[src/rtl/mem_pkg.sv]
// Shared definitions for the line-memory arbiter: FSM encoding, grant ids and
// default geometry.
package mem_pkg;

  localparam int ADDR_W_DEF = 10;
  localparam int LINE_W_DEF = 128;

  typedef enum logic [2:0] {
    IDLE,
    ISSUE,
    WAIT,
    RESP,
    GAP
  } state_t;

  localparam logic GNT_I = 1'b0;
  localparam logic GNT_D = 1'b1;

endpackage

[src/rtl/rr_arb2.sv]
// Two-way round-robin picker: on a tie the requester that was not served last
// wins; otherwise the single requester wins.
module rr_arb2
  import mem_pkg::*;
(
  input  logic ic_req_i,
  input  logic dc_req_i,
  input  logic last_grant_i,
  output logic grant_o,
  output logic any_o
);

  always_comb begin
    any_o = ic_req_i | dc_req_i;
    if (ic_req_i && dc_req_i) begin
      grant_o = (last_grant_i == GNT_I) ? GNT_D : GNT_I;
    end else if (dc_req_i) begin
      grant_o = GNT_D;
    end else begin
      grant_o = GNT_I;
    end
  end

endmodule

[src/rtl/mem_arbiter.sv]
// Arbitrates the single backing line memory between I-cache refills and
// D-cache refills/write-backs; one read transaction outstanding at a time.
module mem_arbiter
  import mem_pkg::*;
#(
  parameter int ADDR_W  = ADDR_W_DEF,
  parameter int LINE_W  = LINE_W_DEF,
  parameter int MEM_LAT = 4
) (
  input  logic              clk,
  input  logic              rst,
  input  logic              ic_req,
  input  logic [ADDR_W-1:0] ic_addr,
  output logic [LINE_W-1:0] ic_line,
  output logic              ic_valid,
  input  logic              dc_req,
  input  logic [ADDR_W-1:0] dc_addr,
  output logic [LINE_W-1:0] dc_line,
  output logic              dc_valid,
  input  logic              dc_wb_we,
  input  logic [ADDR_W-1:0] dc_wb_addr,
  input  logic [LINE_W-1:0] dc_wb_wline,
  output logic              mem_rd_en,
  output logic [ADDR_W-1:0] mem_rd_addr,
  input  logic [LINE_W-1:0] mem_rd_line,
  output logic              mem_we,
  output logic [ADDR_W-1:0] mem_waddr,
  output logic [LINE_W-1:0] mem_wline
);

  localparam int CNT_W = $clog2(MEM_LAT) + 1;

  state_t              state_q, state_d;
  logic                gnt_q, gnt_d;
  logic                last_q, last_d;
  logic [ADDR_W-1:0]   addr_q, addr_d;
  logic [CNT_W-1:0]    cnt_q, cnt_d;
  logic                cap_q;
  logic [LINE_W-1:0]   line_q;
  logic                arb_gnt, arb_any;
  logic                rd_issue;

  rr_arb2 u_rr (
    .ic_req_i     (ic_req),
    .dc_req_i     (dc_req),
    .last_grant_i (last_q),
    .grant_o      (arb_gnt),
    .any_o        (arb_any)
  );

  // Write-backs go straight through; the FSM keeps reads out of those cycles.
  assign mem_we    = dc_wb_we & ~rst;
  assign mem_waddr = rst ? '0 : dc_wb_addr;
  assign mem_wline = rst ? '0 : dc_wb_wline;

  assign ic_line = line_q;
  assign dc_line = line_q;

  always_comb begin
    state_d  = state_q;
    gnt_d    = gnt_q;
    last_d   = last_q;
    addr_d   = addr_q;
    cnt_d    = cnt_q;
    rd_issue = 1'b0;
    ic_valid = 1'b0;
    dc_valid = 1'b0;
    case (state_q)
      IDLE: begin
        if (arb_any && !dc_wb_we) begin
          gnt_d   = arb_gnt;
          addr_d  = (arb_gnt == GNT_D) ? dc_addr : ic_addr;
          state_d = ISSUE;
        end
      end
      ISSUE: begin
        // A stray write-back here holds the issue so memory sees it first.
        if (!dc_wb_we) begin
          rd_issue = 1'b1;
          cnt_d    = CNT_W'(MEM_LAT - 1);
          state_d  = WAIT;
        end
      end
      WAIT: begin
        cnt_d = cnt_q - CNT_W'(1);
        if (cnt_q == CNT_W'(1)) begin
          state_d = RESP;
        end
      end
      RESP: begin
        ic_valid = ~rst & (gnt_q == GNT_I);
        dc_valid = ~rst & (gnt_q == GNT_D);
        last_d   = gnt_q;
        state_d  = (gnt_q == GNT_D) ? GAP : IDLE;
      end
      GAP: begin
        state_d = IDLE;
      end
      default: begin
        state_d = IDLE;
      end
    endcase
  end

  assign mem_rd_en   = rd_issue & ~rst;
  assign mem_rd_addr = mem_rd_en ? addr_q : '0;

  always_ff @(posedge clk) begin
    if (rst) begin
      state_q <= IDLE;
      gnt_q   <= GNT_I;
      last_q  <= GNT_I;
      addr_q  <= '0;
      cnt_q   <= '0;
      cap_q   <= 1'b0;
      line_q  <= '0;
    end else begin
      state_q <= state_d;
      gnt_q   <= gnt_d;
      last_q  <= last_d;
      addr_q  <= addr_d;
      cnt_q   <= cnt_d;
      // Synchronous memory: data for an issue appears the following cycle.
      cap_q   <= mem_rd_en;
      if (cap_q) begin
        line_q <= mem_rd_line;
      end
    end
  end

endmodule

[config.mk]
export PLATFORM = asap7
export DESIGN_NAME = mem_arbiter
export DESIGN_NICKNAME = d
export VERILOG_FILES = /design/src/rtl/mem_pkg.sv /design/src/rtl/rr_arb2.sv /design/src/rtl/mem_arbiter.sv
export SDC_FILE = /design/constraint.sdc
export NUM_CORES = 1
export LEC_CHECK = 0
export ABC_AREA = 1
export BUFFER_PORTS_ARGS = -buffer_cell BUFx2_ASAP7_75t_R
export CORE_AREA = 1 1 22.7 22.9
export CORNER = TC
export DETAILED_ROUTE_END_ITERATION = 8
export DIE_AREA = 0 0 23.7 23.9
export PLACE_DENSITY_LB_ADDON = 0.3
export SYNTH_ARGS = -nofsm -noshare
export SYNTH_HDL_FRONTEND = slang
export SYNTH_SLANG_ARGS = --single-unit
[constraint.sdc]
# times in ps, capacitances in fF
create_clock -name clk -period 330 [get_ports clk]
set_input_delay 82.5 -clock clk [delete_from_list [all_inputs] [get_ports clk]]
set_output_delay 82.5 -clock clk [all_outputs]
set_load 3 [all_outputs]
# Word level (Yosys, flattened, before mapping)
# Index checks and enable logic that the tools add are counted.
[totals]
regBits = 147
word_cells = 48
[classes]
addsub = 1
eq_ne = 7
muxes = 18
bitwise = 7
n_reduce_logical = 8
[op_table]
columns = ["cell", "count"]
rows = [
  ["128-bit two-way mux", 1],
  ["10-bit two-way mux", 3],
  ["3-bit two-way mux", 5],
  ["3-bit case mux with 4 select lines", 1],
  ["1-bit two-way mux", 7],
  ["3-bit by 1-bit equality test with 1-bit output (second input constant)", 2],
  ["3-bit by 2-bit equality test with 1-bit output (second input constant)", 2],
  ["2-bit inequality test (second input constant)", 3],
  ["3-bit case mux with 2 select lines", 1],
  ["1-bit bitwise AND", 4],
  ["2-bit AND reduction", 2],
  ["3-bit logical NOT", 1],
  ["3-bit AND reduction", 1],
  ["3-bit by 1-bit subtractor with 3-bit output (second input constant)", 1],
  ["1-bit logical AND", 2],
  ["1-bit inverter", 2],
  ["2-bit nonzero test", 1],
  ["1-bit logical NOT", 1],
  ["1-bit OR", 1],
]

# Depth between registers and ports, before layout
# Gate-level depths: netlist of run 1.
[depth]
ltp_word = 4
mapped_depth = 7
mapped_depth_nobuf = 6

# Modules after synthesis
# From an unflattened synthesis of run 1, not the netlist that was laid out.
[hier_totals]
hier_cells = 991
hier_area_um2 = 115.138
[by_module_without_submodules]
columns = ["module", "n_inst", "cells_per_inst", "area_per_inst_um2", "seq_area_each_um2"]
rows = [
  ["mem_arbiter", 1, 988, 114.876, 42.865],
  ["rr_arb2", 1, 3, 0.262, 0.000],
]

# Worst setup path after synthesis of run 1
# No wires, ideal clock.
[synth_timing]
kind = "register to output"
from = "register state_q[1]"
to = "output port mem_rd_addr[0]"
arrival_time_ps = 192.6
slack_ps = 54.9
path_stages_with_launch = 6
n_path_buf = 1
path_cell_list = "DFFHQNx1 NAND3x2 INVx3 AND3x4 BUFx12f AND2x4"
[synth_between]
elab_chain_len = 4
[synth_lines]
columns = ["item", "line_no", "text"]
rows = [
  ["start: declaration", "mem_arbiter.sv:33", "state_t state_q, state_d;"],
  ["start signal: assignment", "mem_arbiter.sv:118", "state_q <= state_d;"],
  ["3-bit by 1-bit equality test with 1-bit output", "mem_arbiter.sv:68", "case (state_q)"],
  ["1-bit two-way mux", "mem_arbiter.sv:68", ""],
  ["1-bit bitwise AND", "mem_arbiter.sv:105", "assign mem_rd_en = rd_issue & ~rst;"],
  ["named net mem_rd_en", "mem_arbiter.sv:23", "output logic mem_rd_en,"],
  ["10-bit two-way mux", "mem_arbiter.sv:106", "assign mem_rd_addr = mem_rd_en ? addr_q : '0;"],
  ["end: declaration", "mem_arbiter.sv:24", "output logic [ADDR_W-1:0] mem_rd_addr,"],
]
# The timed path passes the listed nets, and every way through them passes these cells.

# Worst setup path in the final report of run 1
[layout_timing]
from = "register state_q[0]"
to = "output port mem_rd_addr[0]"
[layout_between]
elab_chain_len = 4
[layout_lines]
columns = ["item", "line_no"]
rows = [
  ["3-bit by 1-bit equality test with 1-bit output", "mem_arbiter.sv:68"],
  ["1-bit two-way mux", "mem_arbiter.sv:68"],
  ["1-bit bitwise AND", "mem_arbiter.sv:105"],
  ["10-bit two-way mux", "mem_arbiter.sv:106"],
]
# No other way between the ends.

==> key figures, run 1 <==
Drt
  – Initial DRC count: 200
  – Via/cell ratio: 6.19
  – Routed wire length: 4.37 mm
  – Routed Antenna Nets: 0
  – DRC: 0
  – Router iterations before antenna repair: 4
  – WL per Instance: 2.55 µm
  – Via count: 10616

STA
  – Slew Limit Fails: 0
  – Worst slew pin tran: 102 ps
  – Unrepaired setup endpoints after global routing: yes
  – Final worst-path cycle share: 106%
  – Min Tclk post-route: 349 ps
  – Worst Clk Skew: 10.6 ps
  – Final Hold Vio Count: 0
  – Max-slew headroom: 68.1%
  – Fmax: 2.86 GHz
  – Setup WS post-layout: -19.3 ps
  – Setup Viol. Count Final: 12

Place
  – Global placer's final weighted congestion: 0.613
  – Post-place setup slack: 14.0 ps
  – Dpl hpwl: 3.72 mm
  – # port buffers: 698
  – Area post-placement: 158 µm²

Finish
  – Final design area excluding fillers: 167 µm²
  – Number of antenna diodes: 0
  – Area growth from synthesis to layout: 43.8%
  – Final #Nets: 1834
  – Fraction of layout cells with a size suffix above 1: 69.5%

Global route
  – First-pass GRT wire length: 6.11 mm
  – GRT Max-Usage Layer: M3
  – M2 Use GR: 16.0%
  – Grt total ovfl: 0
  – GRT M3 Usage: 17.0%
  – Largest net degree at the start of global routing: 53
  – M4 global-route usage: 6.04%
  – Total Routing Usage GR: 8.97%
  – Vias in the first global route: 10105

Critical path
  – Most common cell type on the critical path: INVx3
  – Crit Path Category: flip-flop to primary output
  – R2R depth: 7
  – Worst-path cell chain: INVx3 -> NAND3x2 -> INVx3 -> AND3x4 -> AND2x4 -> BUFx6f
  – CP Max Fanout: 6
  – WP data arrival: 267 ps
  – Crit-path slowest cell: DFFHQNx1
  – R2r setup slk: 25 ps
  – Crit path largest cell delay: 62 ps
  – Critical Path Sink Type: primary output
  – Startpoint Class: flip-flop
  – Req. time, crit path: 248 ps

Floorplan
  – Row cnt: 80
  – Io pins: 699
  – Die area: 566 µm²
  – Core ar.: 468 µm²
  – Initial Utilization: 24.9%
  – Die Y: 23.9 µm
  – Die X: 23.7 µm

Logic synthesis
  – Synth area leaders: DFFHQNx1, OA211x2, AND2x2, NAND2x1, BUFx2
  – Most common library cells after synthesis: AND2x2, BUFx2, DFFHQNx1, INVx1, NAND2x1
  – Count leader, synth: AND2x2
  – Post-synth top area cell: DFFHQNx1
  – Post-synth cell types: 28
  – Register area share after synthesis: 36.8%
  – Fraction of registers with async set/reset: 0%
  – Cell Area, Synth: 116 µm²
  – Ys flop type: DFFHQNx1
  – Yosys warns: 1
  – Avg Synthesized Cell Area: 0.118 µm²
  – Synth Net Count: 1276
  – Register bit total from synthesis: 147
  – Synth Instances: 985
  – Synth top area share: 36.8%

Clock network
  – Post-CTS Hold Fix Bufs: 0
  – Deepest clock path buffer count: 2
  – Clock Latency Late Sink: 83 ps
  – H-Tree Depth: 4
  – Clk root buf: BUFx8
  – CTS sink cnt: 147
  – CTS buffer count: 17
  – CTS clk-pin slew, worst paths: 15 ps
  – CTS tree: done

Outcome
  – Violated checks: setup timing
  – Status: finished with violations

Pwr
  – Cell Pwr Density: 10800 mW/mm²
  – Maximum vdd ir drop: 4.67 mV
  – Lkg Pwr: 0.178 µW

Flow run
  – Max cap viols: 0

Worst hold path
  – Worst hold stages: 2
  – Worst Hold Class: input port to flip-flop
==> layout make-up <==
cell class	instances	area (µm²)
multi-input cells	493	50.0
clock buffers	23	6.69
repair buffers	731	55.4
fillers	2254	300
well taps	160	4.67
clock inverters	8	0.744
flip-flops and latches	147	42.9
inverters	153	6.93
==> registers in the layout, indices dropped and copies added (netlist names) <==
name,cells
dc_line,128
cnt_q,3
cap_q,1
addr_q,10
state_q,3
gnt_q,1
last_q,1
==> worst paths after layout <==
kind,startpoint,to
max,state_q[0],mem_rd_addr[0]
min,mem_rd_line[8],dc_line[8]
max reg2reg,state_q[1],gnt_q
min reg2reg,addr_q[7],addr_q[7]
==> report_power, final <==
group | switching [µW] | total, µW | leakage [µW] | internal, µW
Sequential | 28.6 | 627 | 0.0326 | 598
Combinational | 256 | 484 | 0.134 | 228
Clock | 250 | 695 | 0.0114 | 445
Total | 534 | 1810 | 0.178 | 1270
==> critical path: cells and delay by family, from the launching register on <==
family | cells | cell delay (ps)
buffers and inverters | 3 | 45
flip-flops | 1 | 62
AND/OR/NAND/NOR | 3 | 73
==> cell families after synthesis <==
group	count (synthesis)	synth area share, %
and+or+nand+nor	321	25.3
AOI/OAI and AO/OA	171	17.1
DFF	147	36.8
buffers and inverters	346	20.8
==> stage by stage <==
step / total power [µW] / setup TNS, ps / utilization, % / hold WS [ps] / std cells
after floorplan: 977 / 0 / - / 61.2 / 985
after global placement: 1120 / 0 / 33.7 / 63.8 / 1673
after detailed placement: 1120 / 0 / 33.7 / 64.6 / 1673
after CTS: 1820 / -196 / 35.6 / 24.7 / 1711
after global routing: 1860 / -342 / 35.8 / 8.44 / 1715
final: 1810 / -196 / 35.8 / 14.7 / 1715
==> per-layer routing <==
metal  vias to the layer above  wire length [µm]
M1                        4049                 -
M2                        5178              1370
M3                         968              1900
M4                         421               634
M5                           0               462
M6                           0                 0
M7                           -                 0
==> cell usage in the layout (no fill, tap or decap), drive strengths merged <==
cell type	synthesis	layout
BUF	193	754
AND2	169	169
INV	153	161
DFFHQN	147	147
NAND2	131	131
OA211	129	129
OAI21	21	21
AOI21	15	15
AND3	9	10
NOR2	8	8
OA21	3	3
NAND3	3	3
AO21	2	2
OR3	1	1
AOI211	1	1
==> timing repair <==
item / in CTS / in global routing
endpoints found under the setup margin: 13 / 17
pin swaps: 8 / 1
setup buffers: 6 / 4
gates resized for setup: 38 / 6
cloned: 1 / 0
endpoints found under the hold margin: 0 / 0
Note: power is estimated with default switching activity, not from simulation.
==> run 2: changes to the inputs <==
==> constraint.sdc (replaced) <==
# times in ps, capacitances in fF
create_clock -name clk -period 330 [get_ports clk]
set_input_delay 33 -clock clk [delete_from_list [all_inputs] [get_ports clk]]
set_output_delay 33 -clock clk [all_outputs]
set_load 3 [all_outputs]
==> key figures, run 2 (synthesis gave the netlist of run 1 again) <==
Pwr
  – Lkg Pwr: 0.191 µW
  – Sw power: 534 µW
  – Maximum vdd ir drop: 4.90 mV
  – Part of the power in combinational logic: 28.3%
  – Flop pwr share: 33.7%
  – Clock Power Share: 38.0%
  – Pint: 1330 µW
  – Sw Ratio: 28.7%
  – Cell Pwr Density: 10100 mW/mm²
  – Overall Power: 1860 µW

Global route
  – GRT M3 Usage: 18.3%
  – M4 global-route usage: 4.95%
  – GRT Max-Usage Layer: M3
  – First-pass GRT wire length: 6.29 mm
  – Grt total ovfl: 0
  – Total Routing Usage GR: 8.99%
  – Vias in the first global route: 11389
  – Largest net degree at the start of global routing: 77
  – M2 Use GR: 16.6%

Clock network
  – H-Tree Depth: 4
  – Clock Latency Late Sink: 82 ps
  – CTS clk-pin slew, worst paths: 12 ps
  – Deepest clock path buffer count: 2
  – CTS tree: done
  – Clk root buf: BUFx8
  – CTS buffer count: 17
  – CTS sink cnt: 147

Drt
  – WL per Instance: 2.24 µm
  – Via/cell ratio: 5.93
  – WL M4: 562 µm
  – Initial DRC count: 196
  – Routed wire length: 4.42 mm
  – Via count: 11695
  – DRC: 0
  – Router iterations before antenna repair: 3
  – WL M3: 2.06 mm
  – M2 WL: 1.41 mm
  – Routed Antenna Nets: 0

Finish
  – Number of antenna diodes: 0
  – Fraction of layout cells with a size suffix above 1: 73.8%
  – Commonest non-fill, non-tap cells in the layout: BUFx2, AND2x2, INVx1, DFFHQNx1, NAND2x1
  – Commonest non-fill, non-tap cell in the layout: BUFx2
  – # fillers: 2313
  – Final #Nets: 2092
  – Number of flip-flops in the largest register: 128
  – Area growth from synthesis to layout: 58.4%

Outcome
  – Status: completed

STA
  – Worst Clk Skew: 6.67 ps
  – Slew Limit Fails: 0
  – Min Tclk post-route: 318 ps
  – Final Hold Vio Count: 0
  – Setup Viol. Count Final: 0
  – Max-slew headroom: 57.0%
  – Setup tns final: 0 ps
  – Fmax: 3.15 GHz
  – Final worst-path cycle share: 96.2%
  – Unrepaired setup endpoints after global routing: no
  – Worst slew pin tran: 138 ps

Floorplan
  – Core ar.: 468 µm²
  – Die area: 566 µm²
  – Initial Utilization: 24.9%
  – Row cnt: 80
  – Die Y: 23.9 µm
  – Die X: 23.7 µm
  – Io pins: 699

Place
  – Global placer's final weighted congestion: 0.590
  – Dpl hpwl: 3.63 mm
  – # port buffers: 698

Critical path
  – WP data arrival: 285 ps
  – Crit path largest cell delay: 74 ps
  – R2r setup slk: 57 ps
  – Crit-path slowest cell: DFFHQNx2
  – CP Max Fanout: 11
  – Startpoint Class: flip-flop
  – Critical Path Sink Type: primary output
  – Crit Path Category: flip-flop to primary output
  – Worst-path cell chain: NAND3x2 -> INVx3 -> AND3x4 -> AND2x2 -> BUFx2
  – Req. time, crit path: 297 ps

Worst hold path
  – Worst Hold Class: input port to flip-flop

Flow run
  – Max cap viols: 0
-- run 2: changes by cell type in the layout (fill, tap and decap cells not counted), moves of 4 or more --
cell and delta:
AND2x4 -5, BUFx3 -12, BUFx2 +286, BUFx10 +4, BUFx6f -15, AND2x2 +5
-- run 2: worst paths after layout --
kind              startpoint        endpoint  cells after the start
max               state_q[1]  mem_rd_addr[9]                      5
min          mem_rd_line[44]     dc_line[44]                      3
max reg2reg       state_q[1]       addr_q[8]                      7
min reg2reg        addr_q[9]       addr_q[9]                      3
-- run 2: stage by stage --
| step | std cells | hold WS (ps) | instance area (µm²) | worst slack, ps | utilization (%) |
|---|---|---|---|---|---|
| 4_1_cts | 1966 | 0.322 | 184 | 3.15 | 39.3 |
| 3_3_place_gp | 1663 | 66.5 | 156 | 84.3 | 33.4 |
| 3_5_place_dp | 1663 | 66.6 | 156 | 79.0 | 33.4 |
| 2_1_floorplan | 985 | 46.7 | 116 | 104 | - |
| 6_report | 1972 | 4.99 | 184 | 12.5 | 39.4 |
| 5_1_grt | 1972 | 0.181 | 184 | 2.97 | 39.4 |
-- run 2: power groups by stage --
stage,logic (µW),registers (µW),clock network (µW)
after floorplan,339,639,0
after global placement,467,643,0
after detailed placement,468,644,0
after CTS,528,628,719
final,527,628,707
after global routing,550,629,738
-- run 2: worst max-delay path, delay by kind of cell, from the launching register on --
kind                   cells  cell delay [ps]
and+or+nand+nor            3               91
DFF                        1               74
buffers and inverters      2               36
-- run 2: cell type report --
cell class | instances | area [µm²] | area share, %
timing repair buffer | 990 | 72.9 | 39.5
tap | 160 | 4.67 | 2.53
multi-input combinational | 492 | 49.4 | 26.8
inverter | 153 | 6.93 | 3.76
sequential | 147 | 42.9 | 23.3
clock buffer | 27 | 7.32 | 3.97
clock inverter | 3 | 0.277 | 0.150
-- run 2: repair_timing --
| action | 4_1_cts | 5_1_grt |
|---|---|---|
| gates resized for setup | 3 | 0 |
| setup buffers | 1 | 4 |
| setup endpoints to repair | 10 | 10 |
| hold endpoints to repair | 139 | 2 |
| hold buffers | 272 | 2 |
-- run 2: metal layers --
layer,vias up,share of wire (%)
M1,4563,-
M4,387,13
M3,936,47
M6,0,0
M7,-,0
M5,0,8.7
M2,5809,32
==> run 3: changes to the inputs <==
- CORE_AREA: 1 1 22.7 22.9 -> 1 1 23.2 23.4
- DIE_AREA: 0 0 23.7 23.9 -> 0 0 24.2 24.4
- SKIP_CTS_REPAIR_TIMING: default -> 1
- SYNTH_HIERARCHICAL: default -> 1
- SYNTH_MINIMUM_KEEP_SIZE: default -> 0
==> key figures, run 3 <==
Logic synthesis
  – Most common library cells after synthesis: BUFx2, AND2x2, DFFHQNx1
  – Synth Net Count: 1282
  – Fraction of registers with async set/reset: 0%
  – Yosys warns: 33
  – Post-synth cell types: 24
  – Synth Instances: 991
  – Synth area leaders: DFFHQNx1, OA211x2, AND2x2, NAND2x1, BUFx2
  – Cell Area, Synth: 115 µm²
  – Register bit total from synthesis: 147
  – Ys flop type: DFFHQNx1
  – Count leader, synth: BUFx2
  – Post-synth top area cell: DFFHQNx1
  – Avg Synthesized Cell Area: 0.116 µm²
  – Synth top area share: 37.2%
  – Register area share after synthesis: 37.2%

STA
  – Unrepaired setup endpoints after global routing: no
  – Min Tclk post-route: 312 ps
  – Final worst-path cycle share: 94.7%
  – Setup Viol. Count Final: 0
  – Fmax: 3.20 GHz
  – Slew Limit Fails: 0
  – Final Hold Vio Count: 0
  – Max-slew headroom: 58.6%
  – Worst slew pin tran: 133 ps
  – Worst Clk Skew: 5.57 ps
  – Setup tns final: 0 ps

Floorplan
  – Initial Utilization: 23.5%
  – Die Y: 24.4 µm
  – Die area: 590 µm²
  – Die X: 24.2 µm
  – Row cnt: 82
  – Io pins: 699
  – Core ar.: 490 µm²

Critical path
  – WP data arrival: 279 ps
  – Crit Path Category: flip-flop to primary output
  – Worst-path cell chain: INVx2 -> NAND3x1 -> OR3x2 -> BUFx6f -> NOR2x2 -> BUFx2
  – Crit path largest cell delay: 58 ps
  – CP Max Fanout: 9
  – Req. time, crit path: 297 ps
  – R2r setup slk: 56 ps
  – Startpoint Class: flip-flop
  – Reg2reg start: state_q[2]
  – Crit-path slowest cell: DFFHQNx1
  – Critical Path Sink Type: primary output
  – Crit. Startpoint: state_q[0]

Clock network
  – CTS sink cnt: 147
  – Clock Latency Late Sink: 80 ps
  – CTS clk-pin slew, worst paths: 13 ps
  – Clk root buf: BUFx8
  – Deepest clock path buffer count: 2
  – H-Tree Depth: 4
  – CTS tree: done
  – CTS buffer count: 17

Finish
  – Non-filler cells, final: 1973
  – Fraction of layout cells with a size suffix above 1: 74.0%
  – Number of antenna diodes: 0
  – Number of flip-flops in the largest register: 128
  – # fillers: 2201
  – Area growth from synthesis to layout: 60.9%
  – Final design area excluding fillers: 185 µm²
  – Final #Nets: 2087
  – Commonest non-fill, non-tap cells in the layout: BUFx2, AND2x2, DFFHQNx1, INVx1, NAND2x1
  – Commonest non-fill, non-tap cell in the layout: BUFx2

Drt
  – WL per Instance: 2.05 µm
  – Via/cell ratio: 5.90
  – WL M4: 583 µm
  – WL M3: 1.68 mm
  – Router iterations before antenna repair: 4
  – Routed wire length: 4.05 mm
  – Via count: 11637
  – Initial DRC count: 193
  – DRC: 0
  – Routed Antenna Nets: 0
  – M2 WL: 1.44 mm

Place
  – Area post-placement: 158 µm²
  – Post-Place Cells: 1678
  – Global placer's final weighted congestion: 0.667
  – # port buffers: 698
  – Dpl hpwl: 3.24 mm

Pwr
  – Sw Ratio: 28.0%
  – Maximum vdd ir drop: 5.17 mV
  – Lkg Pwr: 0.190 µW
  – Sw power: 496 µW
  – Flop pwr share: 34.1%
  – Overall Power: 1770 µW
  – Cell Pwr Density: 9550 mW/mm²
  – Pint: 1270 µW
  – Part of the power in combinational logic: 25.3%
  – Clock Power Share: 40.6%

Global route
  – Grt total ovfl: 0
  – Total Routing Usage GR: 7.62%
  – Vias in the first global route: 10331
  – Largest net degree at the start of global routing: 69
  – First-pass GRT wire length: 5.61 mm

Worst hold path
  – Hold Path Origin: mem_rd_line[10]
  – Worst Hold Class: input port to flip-flop

Flow run
  – Max cap viols: 0

Outcome
  – Status: completed
-- run 3: cells by family (layout without fill, tap and decap cells) --
kind of cell	count (synthesis)	count (layout)	synth area share, %
flip-flops	147	147	37.2
buffers and inverters	348	1166	19.6
AND/OR/NAND/NOR	325	325	26.0
AO/OA/AOI/OAI	171	171	17.2
-- run 3: cell type report --
type / instances / area (µm²) / share of cell area, %
clock inverter: 6 / 0.991 / 0.535
multi-input combinational: 496 / 49.8 / 26.9
inverter: 152 / 6.84 / 3.69
clock buffer: 26 / 7.17 / 3.87
tap: 164 / 4.78 / 2.58
timing repair buffer: 982 / 72.7 / 39.3
sequential: 147 / 42.9 / 23.2
-- run 3: final timing paths --
check | to | depth (start not counted)
max | mem_rd_addr[6] | 6
min | dc_line[10] | 3
max reg2reg | addr_q[3] | 8
min reg2reg | last_q | 1
-- run 3: worst max-delay path, delay by kind of cell (launching register included) --
kind	cells	cell delay [ps]
buffers and inverters	3	69
and+or+nand+nor	3	68
DFF	1	58
-- run 3: per-layer routing --
layer | GRT usage [%] | vias to the layer above | share of wire (%)
M1 | - | 4553 | -
M2 | 15.3 | 5694 | 36
M3 | 12.5 | 1042 | 42
M4 | 5.69 | 348 | 14
M5 | 4.76 | 0 | 8.3
M6 | 0 | 0 | 0
M7 | 0 | - | 0
-- run 3: through the flow --
| stage | utilization, % | setup WS, ps | hold WS (ps) |
|---|---|---|---|
| finish | 37.8 | 17.6 | 4.19 |
| global route | 37.8 | 5.18 | 0.172 |
| CTS | 33.8 | -24.6 | -22.1 |
| detailed placement | 32.2 | 64.7 | 57.8 |
| global placement | 32.2 | 67.6 | 57.4 |
| floorplan | - | 113 | 43.7 |
-- run 3: power groups by stage --
stage	clock network [µW]	registers, µW	logic, µW
2_1_floorplan	0	614	268
3_3_place_gp	0	619	391
3_5_place_dp	0	620	392
4_1_cts	733	605	394
5_1_grt	752	605	467
6_report	718	604	447
